This design was run with a modified .lib file in place of the original IHP SG13G2 PDK's. Gate delays, capacitances and power were changed (see the excerpt below), so these are not the results of the original IHP SG13G2. The PDK's .lef, .gds and wire RC files are unchanged.

===== src/rtl/ulg_pkg.sv =====
// ULG encoder shared definitions: handshake states,
// output-grid pixel count helper and default widths.
package ulg_pkg;

  localparam int ULG_DATA_W = 8;
  localparam int ULG_IN_CH  = 8;

  typedef enum logic [1:0] {
    H_IDLE     = 2'd0,
    H_ACK      = 2'd1,
    H_WAIT_LOW = 2'd2
  } h_state_t;

  function automatic int calc_npix(
    input int img_w,
    input int img_h,
    input int k_dim
  );
    return (img_h - k_dim + 1) * (img_w - k_dim + 1);
  endfunction

endpackage


===== src/rtl/ulg_enc_fifo.sv =====
// Show-ahead FIFO for processed pixels; head entry is
// always visible on o_data, occupancy on o_count.
module ulg_enc_fifo #(
  parameter  int WIDTH = 68,
  parameter  int DEPTH = 4,
  localparam int AW    = $clog2(DEPTH),
  localparam int CW    = AW + 1
) (
  input  logic             clk,
  input  logic             rst_n,
  input  logic             i_push,
  input  logic [WIDTH-1:0] i_data,
  input  logic             i_pop,
  output logic [WIDTH-1:0] o_data,
  output logic [CW-1:0]    o_count
);

  logic [WIDTH-1:0] r_mem [DEPTH];
  logic [AW-1:0]    r_wr;
  logic [AW-1:0]    r_rd;
  logic [CW-1:0]    r_count;

  // Storage is cleared too so the head reads zero out of reset
  always_ff @(posedge clk or negedge rst_n) begin
    if (!rst_n) begin
      for (int i = 0; i < DEPTH; i++) r_mem[i] <= '0;
      r_wr    <= '0;
      r_rd    <= '0;
      r_count <= '0;
    end else begin
      if (i_push) begin
        r_mem[r_wr] <= i_data;
        r_wr        <= r_wr + 1'b1;
      end
      if (i_pop) r_rd <= r_rd + 1'b1;
      unique case ({i_push, i_pop})
        2'b10:   r_count <= r_count + 1'b1;
        2'b01:   r_count <= r_count - 1'b1;
        default: ;
      endcase
    end
  end

  assign o_data  = r_mem[r_rd];
  assign o_count = r_count;

endmodule


===== src/rtl/ulg_encoder.sv =====
// ULG encoder: req/ack capture, per-channel processing, argmax, FIFO.
// Define ULG_ENC_RELU_EN to clamp negative channels to zero.
module ulg_encoder
  import ulg_pkg::*;
#(
  parameter int DATA_W     = ULG_DATA_W,
  parameter int IN_CH      = ULG_IN_CH,
  parameter int K_DIM      = 3,
  parameter int IMG_W      = 5,
  parameter int IMG_H      = 4,
  parameter int FIFO_DEPTH = 4
) (
  input  logic                            clk,
  input  logic                            rst_n,
  input  logic                            i_clk_en,
  input  logic                            i_frame_start,
  input  logic                            i_encoder_req,
  output logic                            o_encoder_ack,
  input  logic signed [IN_CH*DATA_W-1:0]  i_encoder_data_flat,
  output logic                            o_out_valid,
  input  logic                            i_out_ready,
  output logic [IN_CH*DATA_W-1:0]         o_out_data,
  output logic [$clog2(IN_CH)-1:0]        o_out_argmax,
  output logic                            o_out_last,
  output logic                            o_frame_done
);

  localparam int DW   = IN_CH * DATA_W;
  localparam int AW   = $clog2(IN_CH);
  localparam int EW   = DW + AW + 1;
  localparam int CW   = $clog2(FIFO_DEPTH) + 1;
  localparam int NPIX = calc_npix(IMG_W, IMG_H, K_DIM);
  localparam int PW   = (NPIX > 1) ? $clog2(NPIX) : 1;

  h_state_t                 r_state;
  logic                     r_ack;
  logic                     r_stage_v;
  logic [DW-1:0]            r_stage_data;
  logic [PW-1:0]            r_pix;
  logic                     r_frame_done;

  logic [DW-1:0]            w_proc;
  logic [AW-1:0]            w_arg;
  logic signed [DATA_W-1:0] w_ch;
  logic signed [DATA_W-1:0] w_max;
  logic                     w_last;
  logic                     w_push;
  logic                     w_pop;
  logic                     w_room;
  logic [CW-1:0]            w_count;
  logic [EW-1:0]            w_head;

  // Staged pixel counts against capacity so ack never outruns the FIFO
  assign w_room = (int'(w_count) + int'(r_stage_v)) < FIFO_DEPTH;

  always_ff @(posedge clk or negedge rst_n) begin
    if (!rst_n) begin
      r_state      <= H_IDLE;
      r_ack        <= 1'b0;
      r_stage_v    <= 1'b0;
      r_stage_data <= '0;
    end else if (i_clk_en) begin
      if (r_stage_v) r_stage_v <= 1'b0;
      unique case (r_state)
        H_IDLE: begin
          if (i_encoder_req && w_room) begin
            r_state      <= H_ACK;
            r_ack        <= 1'b1;
            r_stage_data <= i_encoder_data_flat;
            r_stage_v    <= 1'b1;
          end
        end
        H_ACK: begin
          r_ack   <= 1'b0;
          r_state <= H_WAIT_LOW;
        end
        H_WAIT_LOW: begin
          if (!i_encoder_req) r_state <= H_IDLE;
        end
        default: r_state <= H_IDLE;
      endcase
    end
  end

  always_comb begin
    w_proc = r_stage_data;
    w_arg  = '0;
    w_ch   = '0;
    w_max  = '0;
    for (int c = 0; c < IN_CH; c++) begin
      w_ch = r_stage_data[c*DATA_W +: DATA_W];
`ifdef ULG_ENC_RELU_EN
      if (w_ch < 0) w_ch = '0;
`endif
      w_proc[c*DATA_W +: DATA_W] = w_ch;
      // Strict compare keeps the lowest index on ties
      if (c == 0 || w_ch > w_max) begin
        w_max = w_ch;
        w_arg = AW'(c);
      end
    end
  end

  assign w_last = (r_pix == PW'(NPIX - 1));
  assign w_push = i_clk_en & r_stage_v;
  assign w_pop  = i_clk_en & o_out_valid & i_out_ready;

  always_ff @(posedge clk or negedge rst_n) begin
    if (!rst_n) begin
      r_pix        <= '0;
      r_frame_done <= 1'b0;
    end else if (i_clk_en) begin
      if (i_frame_start)
        r_pix <= '0;
      else if (w_push)
        r_pix <= w_last ? '0 : r_pix + 1'b1;
      r_frame_done <= w_pop & w_head[EW-1];
    end
  end

  ulg_enc_fifo #(
    .WIDTH (EW),
    .DEPTH (FIFO_DEPTH)
  ) u_fifo (
    .clk     (clk),
    .rst_n   (rst_n),
    .i_push  (w_push),
    .i_data  ({w_last, w_arg, w_proc}),
    .i_pop   (w_pop),
    .o_data  (w_head),
    .o_count (w_count)
  );

  assign o_encoder_ack = r_ack;
  assign o_out_valid   = (w_count != '0);
  assign o_frame_done  = r_frame_done;
  assign {o_out_last, o_out_argmax, o_out_data} = w_head;

endmodule


===== config.mk =====
export PLATFORM = ihp-sg13g2
export DESIGN_NAME = ulg_encoder
export DESIGN_NICKNAME = d
export VERILOG_FILES = /design/src/rtl/ulg_pkg.sv /design/src/rtl/ulg_enc_fifo.sv /design/src/rtl/ulg_encoder.sv
export SDC_FILE = /design/constraint.sdc
export NUM_CORES = 1
export LEC_CHECK = 0
export BUFFER_PORTS_ARGS = -buffer_cell sg13g2_buf_2
export CAP_MARGIN = 40
export CORE_MARGIN = 20
export CORE_UTILIZATION = 30
export DETAILED_ROUTE_END_ITERATION = 8
export LIB_FILES = /design/modified/sg13g2_stdcell_typ_1p20V_25C.lib
export SLEW_MARGIN = 20
export SYNTH_ARGS = -nofsm -noshare
export SYNTH_HDL_FRONTEND = slang
export SYNTH_SLANG_ARGS = --single-unit

===== constraint.sdc =====
create_clock -name clk -period 23.7 [get_ports clk]
set_input_delay 1.185 -clock clk [delete_from_list [all_inputs] [get_ports clk]]
set_output_delay 1.185 -clock clk [all_outputs]
set_load 0.05 [all_outputs]

===== ihp-sg13g2_excerpts/config.mk =====
# Excerpt of ihp-sg13g2/config.mk
# The design's config.mk overrides what is set with ?=.
export DONT_USE_CELLS += \
sg13g2_lgcp_1 \
sg13g2_sighold \
sg13g2_slgcp_1 \
sg13g2_dfrbp_2
export IO_PLACER_V ?= Metal2
export IO_PLACER_H ?= Metal3
export MIN_ROUTING_LAYER    ?= Metal2
export MAX_ROUTING_LAYER    ?= Metal5

===== ihp-sg13g2_excerpts/tech.lef =====
# Excerpt of ihp-sg13g2/lef/sg13g2_tech.lef
LAYER Metal1
  TYPE ROUTING ;
  DIRECTION HORIZONTAL ;
  PITCH 0.42 ;
  WIDTH 0.16 ;
END Metal1
LAYER Metal2
  TYPE ROUTING ;
  DIRECTION VERTICAL ;
  PITCH 0.48 ;
  WIDTH 0.20 ;
END Metal2
LAYER Metal3
  TYPE ROUTING ;
  DIRECTION HORIZONTAL ;
  PITCH 0.42 ;
  WIDTH 0.20 ;
END Metal3
LAYER Metal4
  TYPE ROUTING ;
  DIRECTION VERTICAL ;
  PITCH 0.48 ;
  WIDTH 0.20 ;
END Metal4
LAYER Metal5
  TYPE ROUTING ;
  DIRECTION HORIZONTAL ;
  PITCH 0.42 ;
  WIDTH 0.20 ;
END Metal5
# Excerpt of ihp-sg13g2/lef/sg13g2_stdcell.lef
SITE CoreSite
  CLASS CORE ;
  SIZE 0.48 BY 3.78 ;
END CoreSite

===== ihp-sg13g2_excerpts/setRC.tcl =====
# Excerpt of ihp-sg13g2/setRC.tcl
# kohm/um and pF/um, for estimates until the routed wires are extracted.
set_layer_rc -layer Metal2 -resistance 2.53519E-03 -capacitance 1.69121E-04
set_layer_rc -layer Metal3 -resistance 1.54329E-03 -capacitance 1.82832E-04
set_layer_rc -layer Metal4 -resistance 6.31424E-04 -capacitance 1.66454E-04
set_layer_rc -layer Metal5 -resistance 6.84051E-04 -capacitance 8.57431E-05
set_wire_rc -signal -resistance 2.07259E-03 -capacitance 1.73072E-04
set_wire_rc -clock -resistance 2.48603E-03 -capacitance 1.44812E-04

===== ihp-sg13g2_excerpts/modified/cells.lib =====
/* modified .lib (not the original values) */
/* An excerpt, not the whole library; the values are the modified ones that the flow read. It holds,
   for a selection of cell families, the type with the most instances after synthesis of run 1. Some
   cells of the worst setup path after synthesis of run 1 are included. Delay tables are given for
   some arcs of that path, cut to the rows and columns near its slews and loads. Of an arc's
   conditions, only those that set its delay on the path are kept. The other tables are samples, cut
   to their first index points. Everything else is left out. */
/* /design/modified/sg13g2_stdcell_typ_1p20V_25C.lib (modified) */
library (sg13g2_stdcell_typ_1p20V_25C) {
  delay_model : table_lookup;
  capacitive_load_unit (1,pf);
  leakage_power_unit : "1pW";
  time_unit : "1ns";
  voltage_unit : "1V";
  nom_voltage : 1.2;
  power_lut_template (POWER_7x7ds1) {
    variable_1 : input_transition_time;
    variable_2 : total_output_net_capacitance;
  }
  lu_table_template (TIMING_DELAY_7x7ds1) {
    variable_1 : input_net_transition;
    variable_2 : total_output_net_capacitance;
  }
  power_lut_template (passive_POWER_7x1ds1) {
    variable_1 : input_transition_time;
  }
  cell (sg13g2_a221oi_1) {
    area : 14.5152;
    cell_leakage_power : 224.156;
    pin (Y) {
      direction : "output";
      function : "!((A1*A2)+(B1*B2)+C1)";
      max_capacitance : 0.3;
      timing () {
        related_pin : "B1";
        timing_sense : negative_unate;
        timing_type : combinational;
        when : "(A1 * !A2 * B2 * !C1)";
        cell_rise (TIMING_DELAY_7x7ds1) {
          index_1 ("0.0966, 0.174");
          index_2 ("0.001, 0.0234");
          values ( \
            "0.223452, 0.596489", \
            "0.259102, 0.644008" \
          );
        }
      }
    }
    pin (A1) {
      direction : "input";
      capacitance : 0.00353019;
    }
    pin (A2) {
      direction : "input";
      capacitance : 0.00357294;
    }
    pin (B1) {
      direction : "input";
      capacitance : 0.00348019;
    }
    pin (B2) {
      direction : "input";
      capacitance : 0.0035945;
    }
    pin (C1) {
      direction : "input";
      capacitance : 0.00339852;
    }
  }
  cell (sg13g2_and2_1) {
    area : 9.072;
    cell_leakage_power : 236.689;
    pin (X) {
      direction : "output";
      function : "(A*B)";
      max_capacitance : 0.3;
      timing () {
        related_pin : "A";
        timing_sense : positive_unate;
        timing_type : combinational;
        cell_rise (TIMING_DELAY_7x7ds1) {
          index_1 ("0.0186, 0.0966");
          index_2 ("0.001, 0.0234, 0.039");
          values ( \
            "0.078894, 0.160748, 0.212754", \
            "0.1172, 0.200212, 0.252128" \
          );
        }
      }
    }
    pin (A) {
      direction : "input";
      capacitance : 0.00292394;
    }
    pin (B) {
      direction : "input";
      capacitance : 0.00291654;
    }
  }
  cell (sg13g2_buf_1) {
    area : 7.2576;
    cell_leakage_power : 234.975;
    pin (X) {
      direction : "output";
      function : "A";
      max_capacitance : 0.3;
    }
    pin (A) {
      direction : "input";
      capacitance : 0.00303294;
    }
  }
  cell (sg13g2_buf_8) {
    area : 23.5872;
    pin (X) {
      direction : "output";
      function : "A";
      max_capacitance : 2.4;
      timing () {
        related_pin : "A";
        timing_sense : positive_unate;
        timing_type : combinational;
        cell_fall (TIMING_DELAY_7x7ds1) {
          index_1 ("0.0186, 0.0966");
          index_2 ("0.001, 0.1872, 0.312");
          values ( \
            "0.112843, 0.230165, 0.294101", \
            "0.179354, 0.298842, 0.362885" \
          );
        }
      }
    }
    pin (A) {
      direction : "input";
      capacitance : 0.0114781;
    }
  }
  cell (sg13g2_dfrbpq_1) {
    area : 48.9888;
    cell_leakage_power : 1357.97;
    pin (Q) {
      direction : "output";
      function : "IQ";
      max_capacitance : 0.3;
      timing () {
        related_pin : "CLK";
        timing_sense : non_unate;
        timing_type : rising_edge;
        cell_fall (TIMING_DELAY_7x7ds1) {
          index_1 ("0.0186, 0.0966, 0.174");
          index_2 ("0.001, 0.0234, 0.039");
          values ( \
            "0.310113, 0.420327, 0.489899", \
            "0.385707, 0.496175, 0.566022", \
            "0.436526, 0.546935, 0.616706" \
          );
        }
      }
    }
    pin (CLK) {
      direction : "input";
      capacitance : 0.00318513;
      internal_power () {
        rise_power (passive_POWER_7x1ds1) {
          index_1 ("0.0186, 0.0966, 0.174");
          values ( \
            "0.0102735, 0.00991427, 0.00993882" \
          );
        }
      }
    }
    pin (D) {
      direction : "input";
      capacitance : 0.00163256;
    }
    pin (RESET_B) {
      direction : "input";
      capacitance : 0.00584966;
    }
    ff (IQ,IQN) {
      clear : "RESET_B'";
      clocked_on : "CLK";
      next_state : "D";
    }
  }
  cell (sg13g2_inv_1) {
    area : 5.4432;
    cell_leakage_power : 113.406;
    pin (Y) {
      direction : "output";
      function : "!(A)";
      max_capacitance : 0.3;
      timing () {
        related_pin : "A";
        timing_sense : negative_unate;
        timing_type : combinational;
        cell_rise (TIMING_DELAY_7x7ds1) {
          index_1 ("0.0186, 0.0966");
          index_2 ("0.001, 0.0234");
          values ( \
            "0.0322866, 0.133288", \
            "0.0625384, 0.199985" \
          );
        }
      }
    }
    pin (A) {
      direction : "input";
      capacitance : 0.00321154;
    }
  }
  cell (sg13g2_mux2_1) {
    area : 18.144;
    cell_leakage_power : 354.728;
    pin (X) {
      direction : "output";
      function : "(!S*A0)+(S*A1)";
      max_capacitance : 0.3;
      timing () {
        related_pin : "S";
        timing_sense : negative_unate;
        timing_type : combinational;
        when : "(A0 * !A1)";
        cell_fall (TIMING_DELAY_7x7ds1) {
          index_1 ("0.0186, 0.0966, 0.174");
          index_2 ("0.001, 0.0234");
          values ( \
            "0.169101, 0.249714", \
            "0.20983, 0.290356", \
            "0.235785, 0.316167" \
          );
        }
      }
      internal_power () {
        related_pin : "S";
        rise_power (POWER_7x7ds1) {
          index_1 ("0.0186, 0.0966, 0.174");
          index_2 ("0.001, 0.0234, 0.039");
          values ( \
            "0.00962138, 0.0100248, 0.010054", \
            "0.00952456, 0.00990753, 0.00996944", \
            "0.00949148, 0.00979941, 0.00986471" \
          );
        }
      }
    }
    pin (A0) {
      direction : "input";
      capacitance : 0.00314202;
    }
    pin (A1) {
      direction : "input";
      capacitance : 0.00325961;
    }
    pin (S) {
      direction : "input";
      capacitance : 0.00570685;
    }
  }
  cell (sg13g2_nand2_1) {
    area : 7.2576;
    cell_leakage_power : 145.43;
    pin (Y) {
      direction : "output";
      function : "!(A*B)";
      max_capacitance : 0.3;
    }
    pin (A) {
      direction : "input";
      capacitance : 0.00300137;
    }
    pin (B) {
      direction : "input";
      capacitance : 0.00309724;
    }
  }
  cell (sg13g2_nand2b_1) {
    area : 9.072;
    pin (Y) {
      direction : "output";
      function : "!(!A_N*B)";
      max_capacitance : 0.3;
      timing () {
        related_pin : "B";
        timing_sense : negative_unate;
        timing_type : combinational;
        cell_rise (TIMING_DELAY_7x7ds1) {
          index_1 ("0.0186, 0.0966, 0.174");
          index_2 ("0.001, 0.0234");
          values ( \
            "0.0340037, 0.117633", \
            "0.068041, 0.173976", \
            "0.0860252, 0.219023" \
          );
        }
      }
    }
    pin (A_N) {
      direction : "input";
      capacitance : 0.00233187;
    }
    pin (B) {
      direction : "input";
      capacitance : 0.00314638;
    }
  }
  cell (sg13g2_nor2_1) {
    area : 7.2576;
    cell_leakage_power : 169.164;
    pin (Y) {
      direction : "output";
      function : "!(A+B)";
      max_capacitance : 0.3;
    }
    pin (A) {
      direction : "input";
      capacitance : 0.00383126;
    }
    pin (B) {
      direction : "input";
      capacitance : 0.00367802;
    }
  }
  cell (sg13g2_nor4_2) {
    area : 21.7728;
    pin (Y) {
      direction : "output";
      function : "!(A+B+C+D)";
      max_capacitance : 0.6;
      timing () {
        related_pin : "B";
        timing_sense : negative_unate;
        timing_type : combinational;
        cell_rise (TIMING_DELAY_7x7ds1) {
          index_1 ("0.0186, 0.0966, 0.174");
          index_2 ("0.001, 0.0468");
          values ( \
            "0.204292, 0.731921", \
            "0.253002, 0.783183", \
            "0.284705, 0.823953" \
          );
        }
      }
    }
    pin (A) {
      direction : "input";
      capacitance : 0.00725619;
    }
    pin (B) {
      direction : "input";
      capacitance : 0.00720362;
    }
    pin (C) {
      direction : "input";
      capacitance : 0.0071468;
    }
    pin (D) {
      direction : "input";
      capacitance : 0.0069728;
    }
  }
  cell (sg13g2_o21ai_1) {
    area : 9.072;
    cell_leakage_power : 335.596;
    pin (Y) {
      direction : "output";
      function : "!((A1+A2)*B1)";
      max_capacitance : 0.3;
      timing () {
        related_pin : "A2";
        timing_sense : negative_unate;
        timing_type : combinational;
        cell_fall (TIMING_DELAY_7x7ds1) {
          index_1 ("0.0186, 0.0966");
          index_2 ("0.001, 0.0234");
          values ( \
            "0.0707803, 0.240611", \
            "0.112618, 0.303734" \
          );
        }
      }
      internal_power () {
        related_pin : "B1";
        rise_power (POWER_7x7ds1) {
          index_1 ("0.0186, 0.0966, 0.174");
          index_2 ("0.001, 0.0234, 0.039");
          values ( \
            "0.00131187, 0.00170969, 0.00170378", \
            "0.00119306, 0.00152686, 0.00155704", \
            "0.00130792, 0.0014148, 0.00152043" \
          );
        }
      }
    }
    pin (A1) {
      direction : "input";
      capacitance : 0.00323669;
    }
    pin (A2) {
      direction : "input";
      capacitance : 0.00320698;
    }
    pin (B1) {
      direction : "input";
      capacitance : 0.00308124;
    }
  }
  cell (sg13g2_or2_1) {
    area : 9.072;
    cell_leakage_power : 267.705;
    pin (X) {
      direction : "output";
      function : "(A+B)";
      max_capacitance : 0.3;
    }
    pin (A) {
      direction : "input";
      capacitance : 0.00239469;
    }
    pin (B) {
      direction : "input";
      capacitance : 0.00222821;
    }
  }
  cell (sg13g2_or4_1) {
    area : 14.5152;
    pin (X) {
      direction : "output";
      function : "(A+B+C+D)";
      max_capacitance : 0.3;
      timing () {
        related_pin : "B";
        timing_sense : positive_unate;
        timing_type : combinational;
        cell_fall (TIMING_DELAY_7x7ds1) {
          index_1 ("0.0186, 0.0966");
          index_2 ("0.001, 0.0234, 0.039");
          values ( \
            "0.288307, 0.42653, 0.492097", \
            "0.330483, 0.468956, 0.534811" \
          );
        }
      }
    }
    pin (A) {
      direction : "input";
      capacitance : 0.00251021;
    }
    pin (B) {
      direction : "input";
      capacitance : 0.00242224;
    }
    pin (C) {
      direction : "input";
      capacitance : 0.00239046;
    }
    pin (D) {
      direction : "input";
      capacitance : 0.00231082;
    }
  }
  cell (sg13g2_xnor2_1) {
    area : 14.5152;
    cell_leakage_power : 274.621;
    pin (Y) {
      direction : "output";
      function : "!(A^B)";
      max_capacitance : 0.3;
      timing () {
        related_pin : "A";
        timing_sense : non_unate;
        timing_type : combinational;
        cell_rise (TIMING_DELAY_7x7ds1) {
          index_1 ("0.0186, 0.0966");
          index_2 ("0.001, 0.0234, 0.039");
          values ( \
            "0.0614676, 0.210649, 0.312272", \
            "0.0925897, 0.246999, 0.349033" \
          );
        }
      }
    }
    pin (A) {
      direction : "input";
      capacitance : 0.00719589;
    }
    pin (B) {
      direction : "input";
      capacitance : 0.00651304;
    }
  }
}

(results with the modified .lib)
; ---- Word level (Yosys, flattened, before mapping)
; Cells that the tools add are included.
; Widths: inputs -> output; s select.
[word_totals]
elab_cells = 84
output_inout_bits = 71
regBits = 351
inputBits = 70
[classes]
n_reduce_logical = 11
bitwise = 6
n_mux = 30
n_addsub = 6
magnitude_cmp = 11
eq_ne = 7
[op_table]
columns = operator, n
row1 = $bwmux 272, 1
row2 = $mux 68, 3
row3 = $bmux 68 s2, 1
row4 = $demux 68 s2, 1
row5 = $gt 8x8->1, 7
row6 = $mux 8, 6
row7 = $mux 3, 9
row8 = $reduce_and 3->1, 3
row9 = $add 3x1->3 const B, 2
row10 = $ge 3x3->1 const B, 2
row11 = $not 2->3, 2
row12 = $pmux 2 s3, 1
row13 = $pmux 3 s2, 1
row14 = $reduce_bool 2->1, 3
row15 = $add 2x1->2 const B, 2
row16 = $add 3x1->4, 1
row17 = $and 1x1->1, 4
row18 = $eq 2x1->1 const B, 2
row19 = $eq 2x2->1 const B, 2
row20 = $lt 4x3->1 const B, 1
row21 = $mux 1, 4
row22 = $mux 2, 2
row23 = $ne 2x2->1 const B, 2
row24 = $eq 3x3->1 const B, 1
row25 = 7 further kinds, 8

; ---- Logic depth before layout (Yosys ltp)
; Gate-level depths: netlist of run 1.
[logic_depth]
word_depth = 15
ltp_mapped = 45
mapped_depth_nobuf = 30

; ---- By module
; From an unflattened synthesis of run 1, not the netlist that was laid out.
[unflattened]
cells_unflattened = 1561
hier_area_um2 = 33839.6
[by_module_without_submodules]
columns = module, area_per_inst_um2, seq_area_each_um2, cells_per_inst, n_inst
row1 = ulg_enc_fifo, 22364.3, 13667.9, 689, 1
row2 = ulg_encoder, 11475.4, 3527.2, 872, 1

; ---- Worst setup path before layout of run 1
; No wires, ideal clock.
[synth_path]
kind = reg-to-reg
from = register r_stage_data[12]
to = register u_fifo.r_mem[201] in the netlist's numbering
t_required_ns = 23.390
path_buffers = 14
t_arrival_ns = 10.983
path_stages_with_launch = 45
setup_slack_ns = 12.406
setup_time_ns = 0.310
synth_period_minus_slack_ns = 11.294
cell_sequence = dfrbpq_1 > buf_8 > nor2b_2 > or4_1 > a221oi_1 > a221oi_1 > buf_4 > a221oi_1 > buf_4 > o21ai_1 > buf_4 > a221oi_1 > buf_4 > nor2_2 > buf_8 > mux2_2 > a21o_1 > a221oi_1 > (+9 left out) > a22oi_1 > a21o_1 > buf_2 > a22oi_1 > buf_4 > buf_4 > mux2_1 > nand2b_1 > nand2b_1 > a221oi_1 > buf_4 > mux2_1 > nor4_2 > nor4_1 > a221oi_1 > nor3_2 > buf_4 > a22oi_1
[synth_via]
elab_chain_len = 15
word_cells_on_any_way = 20
cone_classes = 7 x order compare / 13 x mux
[synth_lines]
columns = element, line_no
row1 = from (decl), ulg_encoder.sv:38  ; logic [DW-1:0] r_stage_data;
row2 = from (signal assigned), ulg_encoder.sv:69  ; r_stage_data <= i_encoder_data_flat;
row3 = $gt 8x8->1, ulg_encoder.sv:97  ; if (c == 0 || w_ch > w_max) begin
row4 = $mux 8 (*), ulg_encoder.sv:97
row5 = $gt 8x8->1, ulg_encoder.sv:97
row6 = $mux 8, ulg_encoder.sv:97
row7 = $gt 8x8->1, ulg_encoder.sv:97
row8 = $mux 8, ulg_encoder.sv:97
row9 = $gt 8x8->1, ulg_encoder.sv:97
row10 = $mux 8, ulg_encoder.sv:97
row11 = $gt 8x8->1, ulg_encoder.sv:97
row12 = $mux 8, ulg_encoder.sv:97
row13 = $gt 8x8->1, ulg_encoder.sv:97
row14 = $mux 8, ulg_encoder.sv:97
row15 = $gt 8x8->1, ulg_encoder.sv:97
row16 = $mux 3 (*), ulg_encoder.sv:97
row17 = $bwmux 272 (*), ulg_enc_fifo.sv:32  ; r_mem[r_wr] <= i_data;
row18 = "to (signal, indexed assignment)", ulg_enc_fifo.sv:32
row19 = to (decl), ulg_enc_fifo.sv:18  ; logic [WIDTH-1:0] r_mem [DEPTH];
; Every way passes the cells marked *; elsewhere a longest branch is shown, timed or not.
; A chain may end at the register's enable or synchronous reset.

; ---- Final worst setup path of run 1
[layout_path]
from = register r_stage_data[0]
to = register u_fifo.r_mem[202] in the netlist's numbering
[layout_via]
elab_chain_len = 15
word_cells_on_any_way = 19
cone_classes = 7 x order compare / 12 x mux
[layout_lines]
columns = element, line_no
row1 = $gt 8x8->1, ulg_encoder.sv:97
row2 = $mux 8 (*), ulg_encoder.sv:97
row3 = $gt 8x8->1, ulg_encoder.sv:97
row4 = $mux 8 (*), ulg_encoder.sv:97
row5 = $gt 8x8->1, ulg_encoder.sv:97
row6 = $mux 8, ulg_encoder.sv:97
row7 = $gt 8x8->1, ulg_encoder.sv:97
row8 = $mux 8, ulg_encoder.sv:97
row9 = $gt 8x8->1, ulg_encoder.sv:97
row10 = $mux 8, ulg_encoder.sv:97
row11 = $gt 8x8->1, ulg_encoder.sv:97
row12 = $mux 8, ulg_encoder.sv:97
row13 = $gt 8x8->1, ulg_encoder.sv:97
row14 = $mux 3 (*), ulg_encoder.sv:97
row15 = $bwmux 272 (*), ulg_enc_fifo.sv:32
; Marks and branches as above.

; ---- Use of the excerpt's cells after synthesis of run 1
[synth_cells_by_type]
columns = cell_type, n, area_um2
row1 = dfrbpq_1, 351, 17195.1
row2 = mux2_1, 262, 4753.7
row3 = nand2_1, 169, 1226.5
row4 = o21ai_1, 144, 1306.4
row5 = buf_1, 114, 827.4
row6 = inv_1, 70, 381.0
row7 = nor2_1, 52, 377.4
row8 = a221oi_1, 37, 537.1
row9 = nand2b_1, 24, 217.7
row10 = and2_1, 17, 154.2
row11 = or2_1, 14, 127.0
row12 = buf_8, 13, 306.6
row13 = xnor2_1, 12, 174.2
row14 = or4_1, 8, 116.1
row15 = nor4_2, 5, 108.9
row16 = other types (23), 337, 5520.0
row17 = total, 1629, 33329.3

; ---- Slew, load and delay along the worst setup path after synthesis of run 1
; No wires, ideal clock.
[synth_launch]
kind = reg-to-reg
launch_clk_at_ns = 0.0000
[synth_arcs]
columns = cell_type, pins, edges, input_transition_ns, load_cap_pF, arc_delay_ns, out_arrival_ns
row1 = dfrbpq_1, CLK->Q, rise->fall, 0.0000, 0.0113, 0.3427, 0.3427
row2 = buf_8, A->X, fall->fall, 0.0884, 0.0265, 0.1887, 0.5314
row3 = nor2b_2, B_N->Y, fall->fall, 0.0497, 0.0095, 0.1841, 0.7155
row4 = or4_1, B->X, fall->fall, 0.0638, 0.0071, 0.3504, 1.0658
row5 = a221oi_1, B2->Y, fall->rise, 0.0877, 0.0035, 0.2843, 1.3501
row6 = a221oi_1, C1->Y, rise->fall, 0.2123, 0.0048, 0.1565, 1.5065
row7 = buf_4, A->X, fall->fall, 0.1582, 0.0317, 0.2535, 1.7601
row8 = a221oi_1, A1->Y, fall->rise, 0.0777, 0.0052, 0.3036, 2.0637
row9 = buf_4, A->X, rise->rise, 0.2471, 0.0243, 0.3281, 2.3918
row10 = o21ai_1, A2->Y, rise->fall, 0.0912, 0.0048, 0.1415, 2.5332
row11 = buf_4, A->X, fall->fall, 0.1068, 0.0130, 0.1998, 2.7330
row12 = a221oi_1, C1->Y, fall->rise, 0.0505, 0.0052, 0.1901, 2.9231
row13 = (+21 left out), -, -, -, -, -, -
row14 = mux2_1, S->X, rise->fall, 0.1051, 0.0061, 0.2311, 8.3687
row15 = nand2b_1, B->Y, fall->rise, 0.0604, 0.0033, 0.0620, 8.4307
row16 = nand2b_1, B->Y, rise->fall, 0.0471, 0.0035, 0.0748, 8.5054
row17 = a221oi_1, A2->Y, fall->rise, 0.0505, 0.0052, 0.3080, 8.8134
row18 = buf_4, A->X, rise->rise, 0.2456, 0.0455, 0.3609, 9.1743
row19 = mux2_1, S->X, rise->fall, 0.1239, 0.0146, 0.2677, 9.4420
row20 = nor4_2, B->Y, fall->rise, 0.0836, 0.0037, 0.2764, 9.7184
row21 = nor4_1, A->Y, rise->fall, 0.1914, 0.0035, 0.1889, 9.9073
row22 = a221oi_1, B1->Y, fall->rise, 0.1232, 0.0144, 0.4616, 10.3690
row23 = nor3_2, B->Y, rise->fall, 0.4537, 0.0048, 0.2129, 10.5818
row24 = buf_4, A->X, fall->fall, 0.1618, 0.0279, 0.2508, 10.8326
row25 = a22oi_1, B1->Y, fall->rise, 0.0734, 0.0016, 0.1506, 10.9832
[synth_path_end]
t_arrival_ns = 10.9832
t_required_ns = 23.3896
setup_slack_ns = 12.4065

(results with the modified .lib)
==> results of run 1 <==
state kept, by name, indices dropped and copies added, names as in the netlist:
name            cells
r_pix               3
u_fifo.r_rd         2
r_state             2
r_stage_data       64
u_fifo.r_wr         2
u_fifo.r_mem      272
o_encoder_ack       1
u_fifo.o_count      3
o_frame_done        1
r_stage_v           1
cell usage after synthesis (11+ instances only):
library cell	n	area, um^2
a21o_1	25	318
a21oi_1	33	299
a221oi_1	37	537
a22oi_1	32	347
and2_1	17	154
buf_1	114	827
buf_2	29	263
buf_4	19	276
buf_8	13	307
dfrbpq_1	351	17200
inv_1	70	381
mux2_1	262	4750
mux4_1	68	2590
nand2_1	169	1230
nand2b_1	24	218
nand3_1	27	245
nand4_1	11	120
nor2_1	52	377
nor2b_1	11	99.8
nor3_1	24	218
nor4_1	11	120
o21ai_1	144	1310
or2_1	14	127
xnor2_1	12	174
per-layer routing:
metal   vias to the layer above  wire (um)  global-route usage [%]
Metal4                        3       2670                   0.282
Metal2                     6487      38200                    16.7
Metal1                     6564          -                       -
Metal5                        -         44                  0.0147
Metal3                      412      31400                    10.4
stage by stage:
| stage | utilization [%] | area [um^2] |
|---|---|---|
| after floorplan | - | 33300 |
| after global placement | 31.3 | 34300 |
| after detailed placement | 31.3 | 34300 |
| after CTS | 33.7 | 36900 |
| after global routing | 33.7 | 36900 |
| final | 33.7 | 36900 |
final cells by class:
cell class | count | share of cell area, %
clock buffers | 57 | 7.01
clock inverters | 1 | 0.0148
inverters | 72 | 1.07
multi-input cells | 1031 | 38.1
flip-flops and latches | 351 | 46.6
repair buffers | 327 | 7.12
cells by family after synthesis:
family	share of synthesized area, %
DFF	51.6
buffers and inverters	6.21
and+or+nand+nor	10.7
xor gates and xnor gates	0.827
muxes	22.1
AOI/OAI and AO/OA	8.60
how the worst min path moves through the flow:
stage | endpoint | depth (start not counted)
2_1_floorplan | r_pix[2] | 2
3_3_place_gp | r_pix[2] | 2
3_5_place_dp | u_fifo.r_mem[243] | 1
4_1_cts | u_fifo.r_mem[243] | 1
5_1_grt | u_fifo.r_mem[122] | 1
6_report | u_fifo.r_mem[209] | 1
==> flow_metrics.tcl, run 1 <==
set metrics [dict create \
    outcome "complete, no violations" \
    postCtsSetupBuffers 0 \
    max_freq_mhz 63.1 \
    min_period_ns 15.85 \
    ff2ff_path_depth 34 \
    syn-instance-count 1629 \
    grt_pass1_vias 14100 \
    end_kind "flop" \
    yosys_warnings 1 \
    min_path_type "reg2reg" \
    dieArea_mm2 0.139 \
    n_fill_cell 6848 \
    cap_violations 0 \
    synthDistinctLibCells 38 \
    viasPerCell 7.32 \
    cts_tree "done" \
    finalClockSkew_ns 0.0109 \
    drv_fanout 0 \
    fin_setup_tns_ns 0 \
    core-area_mm2 0.110 \
    dp.cells 1781 \
    ant_nets 0 \
    relSlewSlack_pct 47.1 \
    wl_um 72400 \
    r2r-end "u_fifo.r_mem[202]" \
    period_share_pct 66.9 \
    fin_nets 1906 \
    stdcell_count 1839 \
    taps 0 \
    avgRoutedWirePerCell_um 39.4 \
    final_layout_size_suffix_gt1_share_pct 12.1 \
    synth-seq-area-share_pct 51.6 \
    setup_viol 0 \
    drc 0 \
    clk_pin_slew_ns 0.05 \
    post-place-ws_ns 7.99 \
    arrival_ns 16.08 \
    drt_iter0_markers 773 \
    cts-resized-gates 0 \
    critPathMaxFanout 8 \
    cp-start-kind "flop" \
    mappedNetlistArea_mm2 0.0333 \
    setup_ws_ns 7.85 \
    syn_nets 1699 \
    hold_viol_final 0 \
    grt_remaining_overflow 0 \
    grt_max_degree 9 \
    track_usage_pct 6.69 \
    dpl.hpwl_um 57300 \
    first_pass_iters 4 \
    synthFlopType "dfrbpq_1" \
    slew_violations 0 \
    ios 141 \
    clk_path_buf_depth 3 \
    timing.rr.start "r_stage_data[0]" \
    numCtsBuffers 53 \
    path_class "reg2reg" \
    final_common_cell "dfrbpq_1" \
    port_buffers 140 \
    hold_slack_ns 0.588 \
    postCtsHoldBufs 0 \
    n_antenna_cell 0 \
    die_height_um 373 \
    crit_buf_inv 4 \
    core.rowCount 87 \
    multi_input_area_mm2 0.0141 \
    grt_antenna_before_repair 0 \
    globalplace.congestion 0.510 \
    fp.dieW_um 373 \
    grt_pass1_wl_um 109000 \
    r2r_slack_ns 7.85 \
    synth_area_per_cell_um2 20.5 \
    worstMarginPinSlew_ns 1.33 \
    startpoint "r_stage_data[0]" \
    min_from "u_fifo.r_mem[209]" \
    syn2layout_area_growth_pct 10.6 \
    insertion_delay_ns 0.63 \
    cp_top_family "compound AO/OA/AOI/OAI gates" \
    critPathMaxStageDelay_ns 1.07 \
    worstPathRequired_ns 23.93 \
    endpoint "u_fifo.r_mem[202]" \
    cts_max_level 3 \
    critPathSlowestCell "a221oi_1" \
    root_buffer "buf_16" \
    synth_seq_cells 351 \
    vias 13500 \
    seq_area_mm2 0.0172 \
    cpMostUsedCell "a221oi_1" \
    grt_setup_unrepaired "false" \
    cp.depth 34 \
    final_cell_mix "dfrbpq_1, mux2_1, buf_1, nand2_1, o21ai_1" \
    clock-sinks 351 \
    start_util_pct 30.4 \
]
Power of run 1 is not shown: default switching activity piles up to over one toggle a cycle in this logic, so the estimate is an artifact.
==> run 2: changes to the inputs <==
Clock period 23.7 ns to 15.4 ns, I/O delays scaled along.
(results with the modified .lib)
==> run 2 against run 1 <==
Net effect: first-iteration DRC count down 7.1%; clock skew shrank 0.0014 ns; wire length up 0.45%; global-route usage about the same; non-clock buffer count rose by 15; clock-buffer cell count stayed put; die area stayed put; register-to-register slack worse by 7.0 ns; cell count rose by 0.82%; design area increased by 0.36%; maximum frequency up 8.9%; sequential cell count stayed put; critical path type unchanged; critical endpoint is now u_fifo.r_mem[201].
==> flow_metrics.tcl, run 2 (synthesized netlist as in run 1, its figures left out) <==
set metrics [dict create \
    holdPathStages 2 \
    n_fill_cell 6857 \
    slew_violations 0 \
    final_cell_mix "dfrbpq_1, mux2_1, buf_1, nand2_1" \
    drt_iter0_markers 718 \
    hold_viol_final 0 \
    setup_viol 0 \
    min_path_type "in2reg" \
    drc 0 \
    fin_setup_tns_ns 0 \
    first_pass_iters 4 \
    critPathSlowestCell "a221oi_1" \
    final_layout_size_suffix_gt1_share_pct 12.3 \
    clk_pin_slew_ns 0.05 \
    port_buffers 140 \
    arrival_ns 14.86 \
    n_antenna_cell 0 \
    postCtsSetupBuffers 0 \
    insertion_delay_ns 0.63 \
    multi_input_area_mm2 0.0141 \
    dr_wl_metal3_um 31000 \
    syn2layout_area_growth_pct 11.0 \
    start_util_pct 30.4 \
    r2r_slack_ns 0.84 \
    globalplace.congestion 0.492 \
    largest_register "u_fifo.r_mem" \
    relSlewSlack_pct 45.4 \
    cts_tree "done" \
    fp.dieW_um 373 \
    dpl.hpwl_um 57100 \
    dieArea_mm2 0.139 \
    cts_max_level 3 \
    ant_nets 0 \
    clock-sinks 351 \
    vias 13400 \
    hold_slack_ns 0.436 \
    die_height_um 373 \
    grt_pass1_vias 13900 \
    ios 141 \
    dpl_cell_area_mm2 0.0343 \
    min_from "i_encoder_data_flat[40]" \
    finalClockSkew_ns 0.00951 \
    min_period_ns 14.56 \
    seq_area_mm2 0.0172 \
    track_usage_pct 6.64 \
    cts-resized-gates 0 \
    clk_path_buf_depth 3 \
    fin_nets 1921 \
    min_to "r_stage_data[40]" \
    taps 0 \
    grt_remaining_overflow 0 \
    largest_register_ffs 272 \
    end_kind "flop" \
    wl_um 72700 \
    worstPathRequired_ns 15.70 \
    cpMostUsedCell "a221oi_1" \
    viasPerCell 7.23 \
    cp-start-kind "flop" \
    wl_metal4_um 2400 \
    max_freq_mhz 68.7 \
    outcome "complete, no violations" \
    ff2ff_path_depth 37 \
    path_class "reg2reg" \
    top_regs "u_fifo.r_mem x272, r_stage_data x64" \
    grt_antenna_before_repair 0 \
    postCtsHoldBufs 0 \
    cap_violations 0 \
    numCtsBuffers 53 \
    period_share_pct 94.5 \
    core-area_mm2 0.110 \
    avgRoutedWirePerCell_um 39.2 \
    r2r-end "u_fifo.r_mem[201]" \
    drt-metal2-wl_um 39300 \
    grt_max_degree 9 \
    drv_fanout 0 \
    worstMarginPinSlew_ns 1.37 \
    final_common_cell "dfrbpq_1" \
    finish.instance_area_mm2 0.0370 \
    critPathMaxFanout 8 \
    timing.rr.start "r_stage_data[4]" \
    core.rowCount 87 \
    critPathMaxStageDelay_ns 0.81 \
    grt_pass1_wl_um 107000 \
    root_buffer "buf_16" \
]
run 2: changes by cell type in the layout (fill, tap and decap cells not counted), sizes merged:
| cell | change |
|---|---|
| buf | +15 |
run 2: worst max-delay path by stage:
stage	startpoint	endpoint
2_1_floorplan	r_stage_data[12]	u_fifo.r_mem[201]
3_3_place_gp	r_stage_data[14]	u_fifo.r_mem[270]
3_5_place_dp	r_stage_data[4]	u_fifo.r_mem[133]
4_1_cts	r_stage_data[4]	u_fifo.r_mem[65]
5_1_grt	r_stage_data[4]	u_fifo.r_mem[134]
6_report	r_stage_data[4]	u_fifo.r_mem[201]
run 2: area by class of cell:
type | count | share of cell area, %
timing repair buffer | 342 | 7.46
multi-input combinational | 1031 | 38.0
inverter | 72 | 1.07
sequential | 351 | 46.5
clock inverter | 1 | 0.0147
clock buffer | 57 | 6.99
run 2: critical path: cells and delay by family, from the launching register on:
kind	cells	cell delay [ns]
multiplexers	2	0.55
AO/OA/AOI/OAI	17	7.76
flip-flops	1	0.48
buffers and inverters	7	2.48
AND/OR/NAND/NOR	11	2.96
run 2: metal layers:
metal / vias to the layer above / part of all wire (%) / global-route usage, %
Metal3: 369 / 43 / 10.1
Metal5: - / 0.044 / 0
Metal4: 4 / 3.3 / 0.127
Metal2: 6440 / 54 / 17.1
Metal1: 6588 / - / -
run 2: per-stage QoR:
step | setup slack [ns] | utilization (%) | instances
final | 0.842 | 33.8 | 1854
after CTS | 0.0212 | 33.7 | 1841
after detailed placement | 0.0924 | 31.3 | 1783
after global placement | 1.01 | 31.3 | 1783
after floorplan | 4.11 | - | 1629
after global routing | -0.0719 | 33.8 | 1854
Power of run 2 is left out for the same reason.
==> run 3: changes to the inputs <==
Settings changed: SYNTH_HIERARCHICAL from default to 1.
(results with the modified .lib)
==> run 3 against run 2 <==
Net effect: hold slack better by 0.0085 ns; area after synthesis is 1.5% higher; sequential cell count stayed put; worst setup slack better by 0.89 ns; critical path type unchanged; clock-buffer cell count stayed put; sequential share of layout area is 0.96 points lower; synthesized cell count is 4.2% lower; critical path depth is 3 lower; global-route usage is 0.067 points higher; non-clock buffer count is 3 higher; cell count is 0.38% higher.
==> flow_metrics.tcl, run 3 <==
set metrics [dict create \
    outcome "complete, no violations" \
    globalplace.congestion 0.514 \
    track_usage_pct 6.71 \
    drt_iter0_markers 692 \
    stdcell_count 1861 \
    yosysTopAreaCellShare_pct 50.8 \
    period_share_pct 88.8 \
    avgRoutedWirePerCell_um 39.8 \
    min_from "i_encoder_data_flat[25]" \
    fin_setup_tns_ns 0 \
    largest_register_ffs 272 \
    end_kind "flop" \
    final_cell_mix "dfrbpq_1, mux2_1, buf_1, buf_2, o21ai_1" \
    setup_viol 0 \
    clk_pin_slew_ns 0.05 \
    holdPathStages 2 \
    cpMostUsedCell "buf_1" \
    path_class "reg2reg" \
    critPathSlowestCell "nor4_2" \
    grt_setup_unrepaired "false" \
    start_util_pct 30.3 \
    syn-instance-count 1561 \
    cts-resized-gates 0 \
    finish.instance_area_mm2 0.0378 \
    wl_um 74100 \
    ant_nets 0 \
    hold_viol_final 0 \
    drv_fanout 0 \
    dpl.hpwl_um 58400 \
    worstMarginPinSlew_ns 1.02 \
    final_common_cell "dfrbpq_1" \
    min_to "r_stage_data[25]" \
    worstPathRequired_ns 15.78 \
    max_freq_mhz 73.1 \
    dieArea_mm2 0.141 \
    grt_remaining_overflow 0 \
    top_regs "u_fifo/r_mem x272, r_stage_data x64" \
    cts_max_level 3 \
    arrival_ns 14.05 \
    root_buffer "buf_16" \
    ff2ff_path_depth 34 \
    timing.rr.start "r_stage_data[13]" \
    die_height_um 376 \
    synth_seq_cells 351 \
    yosys_warnings 4 \
    synth_top_area_cell "dfrbpq_1" \
    cp_top_family "compound AO/OA/AOI/OAI gates" \
    cp-start-kind "flop" \
    vias 13500 \
    critPathMaxStageDelay_ns 0.67 \
    min_period_ns 13.67 \
    relSlewSlack_pct 59.4 \
    grt_max_degree 9 \
    taps 0 \
    mappedNetlistArea_mm2 0.0338 \
    dp.cells 1803 \
    core.rowCount 88 \
    r2r_slack_ns 1.73 \
    min_path_type "in2reg" \
    synth.area.top_cells "dfrbpq_1, mux2_1, mux4_1" \
    cts_tree "done" \
    postCtsSetupBuffers 0 \
    synth_most_common_cell "dfrbpq_1" \
    grt_pass1_vias 14500 \
    syn_nets 1631 \
    largest_register "u_fifo/r_mem" \
    grt_pass1_wl_um 111000 \
    numCtsBuffers 53 \
    postCtsHoldBufs 0 \
    core-area_mm2 0.112 \
    clk_path_buf_depth 3 \
    cap_violations 0 \
    finalClockSkew_ns 0.0116 \
    r2r-end "u_fifo/r_mem[133]" \
    drt-metal2-wl_um 37300 \
    startpoint "r_stage_data[13]" \
    first_pass_iters 4 \
    fp.dieW_um 376 \
    synthDistinctLibCells 39 \
    insertion_delay_ns 0.63 \
    final_layout_size_suffix_gt1_share_pct 11.6 \
    ios 141 \
    synth-seq-area-share_pct 50.8 \
    viasPerCell 7.25 \
    dpl_cell_area_mm2 0.0352 \
    synth_top_cells_by_count "dfrbpq_1, mux2_1, o21ai_1, nand2_1, mux4_1" \
    grt_antenna_before_repair 0 \
    dr_wl_metal3_um 34800 \
    n_antenna_cell 0 \
    clock-sinks 351 \
    slew_violations 0 \
    crit_buf_inv 8 \
    synth_area_per_cell_um2 21.7 \
    critPathMaxFanout 8 \
    port_buffers 140 \
    fin_nets 1928 \
    wl_metal4_um 1940 \
    synthFlopType "dfrbpq_1" \
    cp.depth 34 \
    drc 0 \
    syn2layout_area_growth_pct 11.7 \
]
run 3: routing by layer:
layer	GRT usage, %	part of all wire (%)	vias up
Metal1	-	-	6629
Metal2	15.8	50	6481
Metal3	11.4	47	366
Metal4	0.0118	2.6	9
Metal5	0	0.13	-
run 3: worst register-to-register path, delay by kind of cell, from the launching register on:
| kind | cells | stage delay (ns) |
|---|---|---|
| compound gates | 14 | 5.37 |
| buf+inv | 8 | 3.49 |
| simple gates | 9 | 3.20 |
| mux | 3 | 0.87 |
| flops | 1 | 0.49 |
run 3: stage by stage:
stage / setup WS (ns) / util (%) / hold slack, ns
floorplan: 5.11 / - / 0.525
global placement: 2.70 / 31.5 / 0.553
detailed placement: 2.07 / 31.5 / 0.549
CTS: 2.01 / 33.9 / 0.371
global route: 0.705 / 33.9 / 0.365
finish: 1.73 / 33.9 / 0.444
run 3: layout make-up:
class	instances	area [um^2]
clock buffers	57	2590
inverters	68	376
repair buffers	345	2760
fillers	6916	73800
multi-input cells	1039	14900
clock inverters	1	5.44
flip-flops and latches	351	17200
run 3: cells by family after synthesis:
kind of cell	count (synthesis)	synth area share, %
AO/OA/AOI/OAI	233	7.11
XOR/XNOR	29	1.24
buffers and inverters	171	5.25
flip-flops	351	50.8
multiplexers	398	25.5
AND/OR/NAND/NOR	379	10.1
run 3: worst max path at each step:
stage,to
final,u_fifo/r_mem[133]
after detailed placement,u_fifo/r_mem[133]
after global routing,u_fifo/r_mem[133]
after floorplan,u_fifo/r_mem[201]
after CTS,u_fifo/r_mem[133]
after global placement,u_fifo/r_mem[201]
Power of run 3 is left out for the same reason.
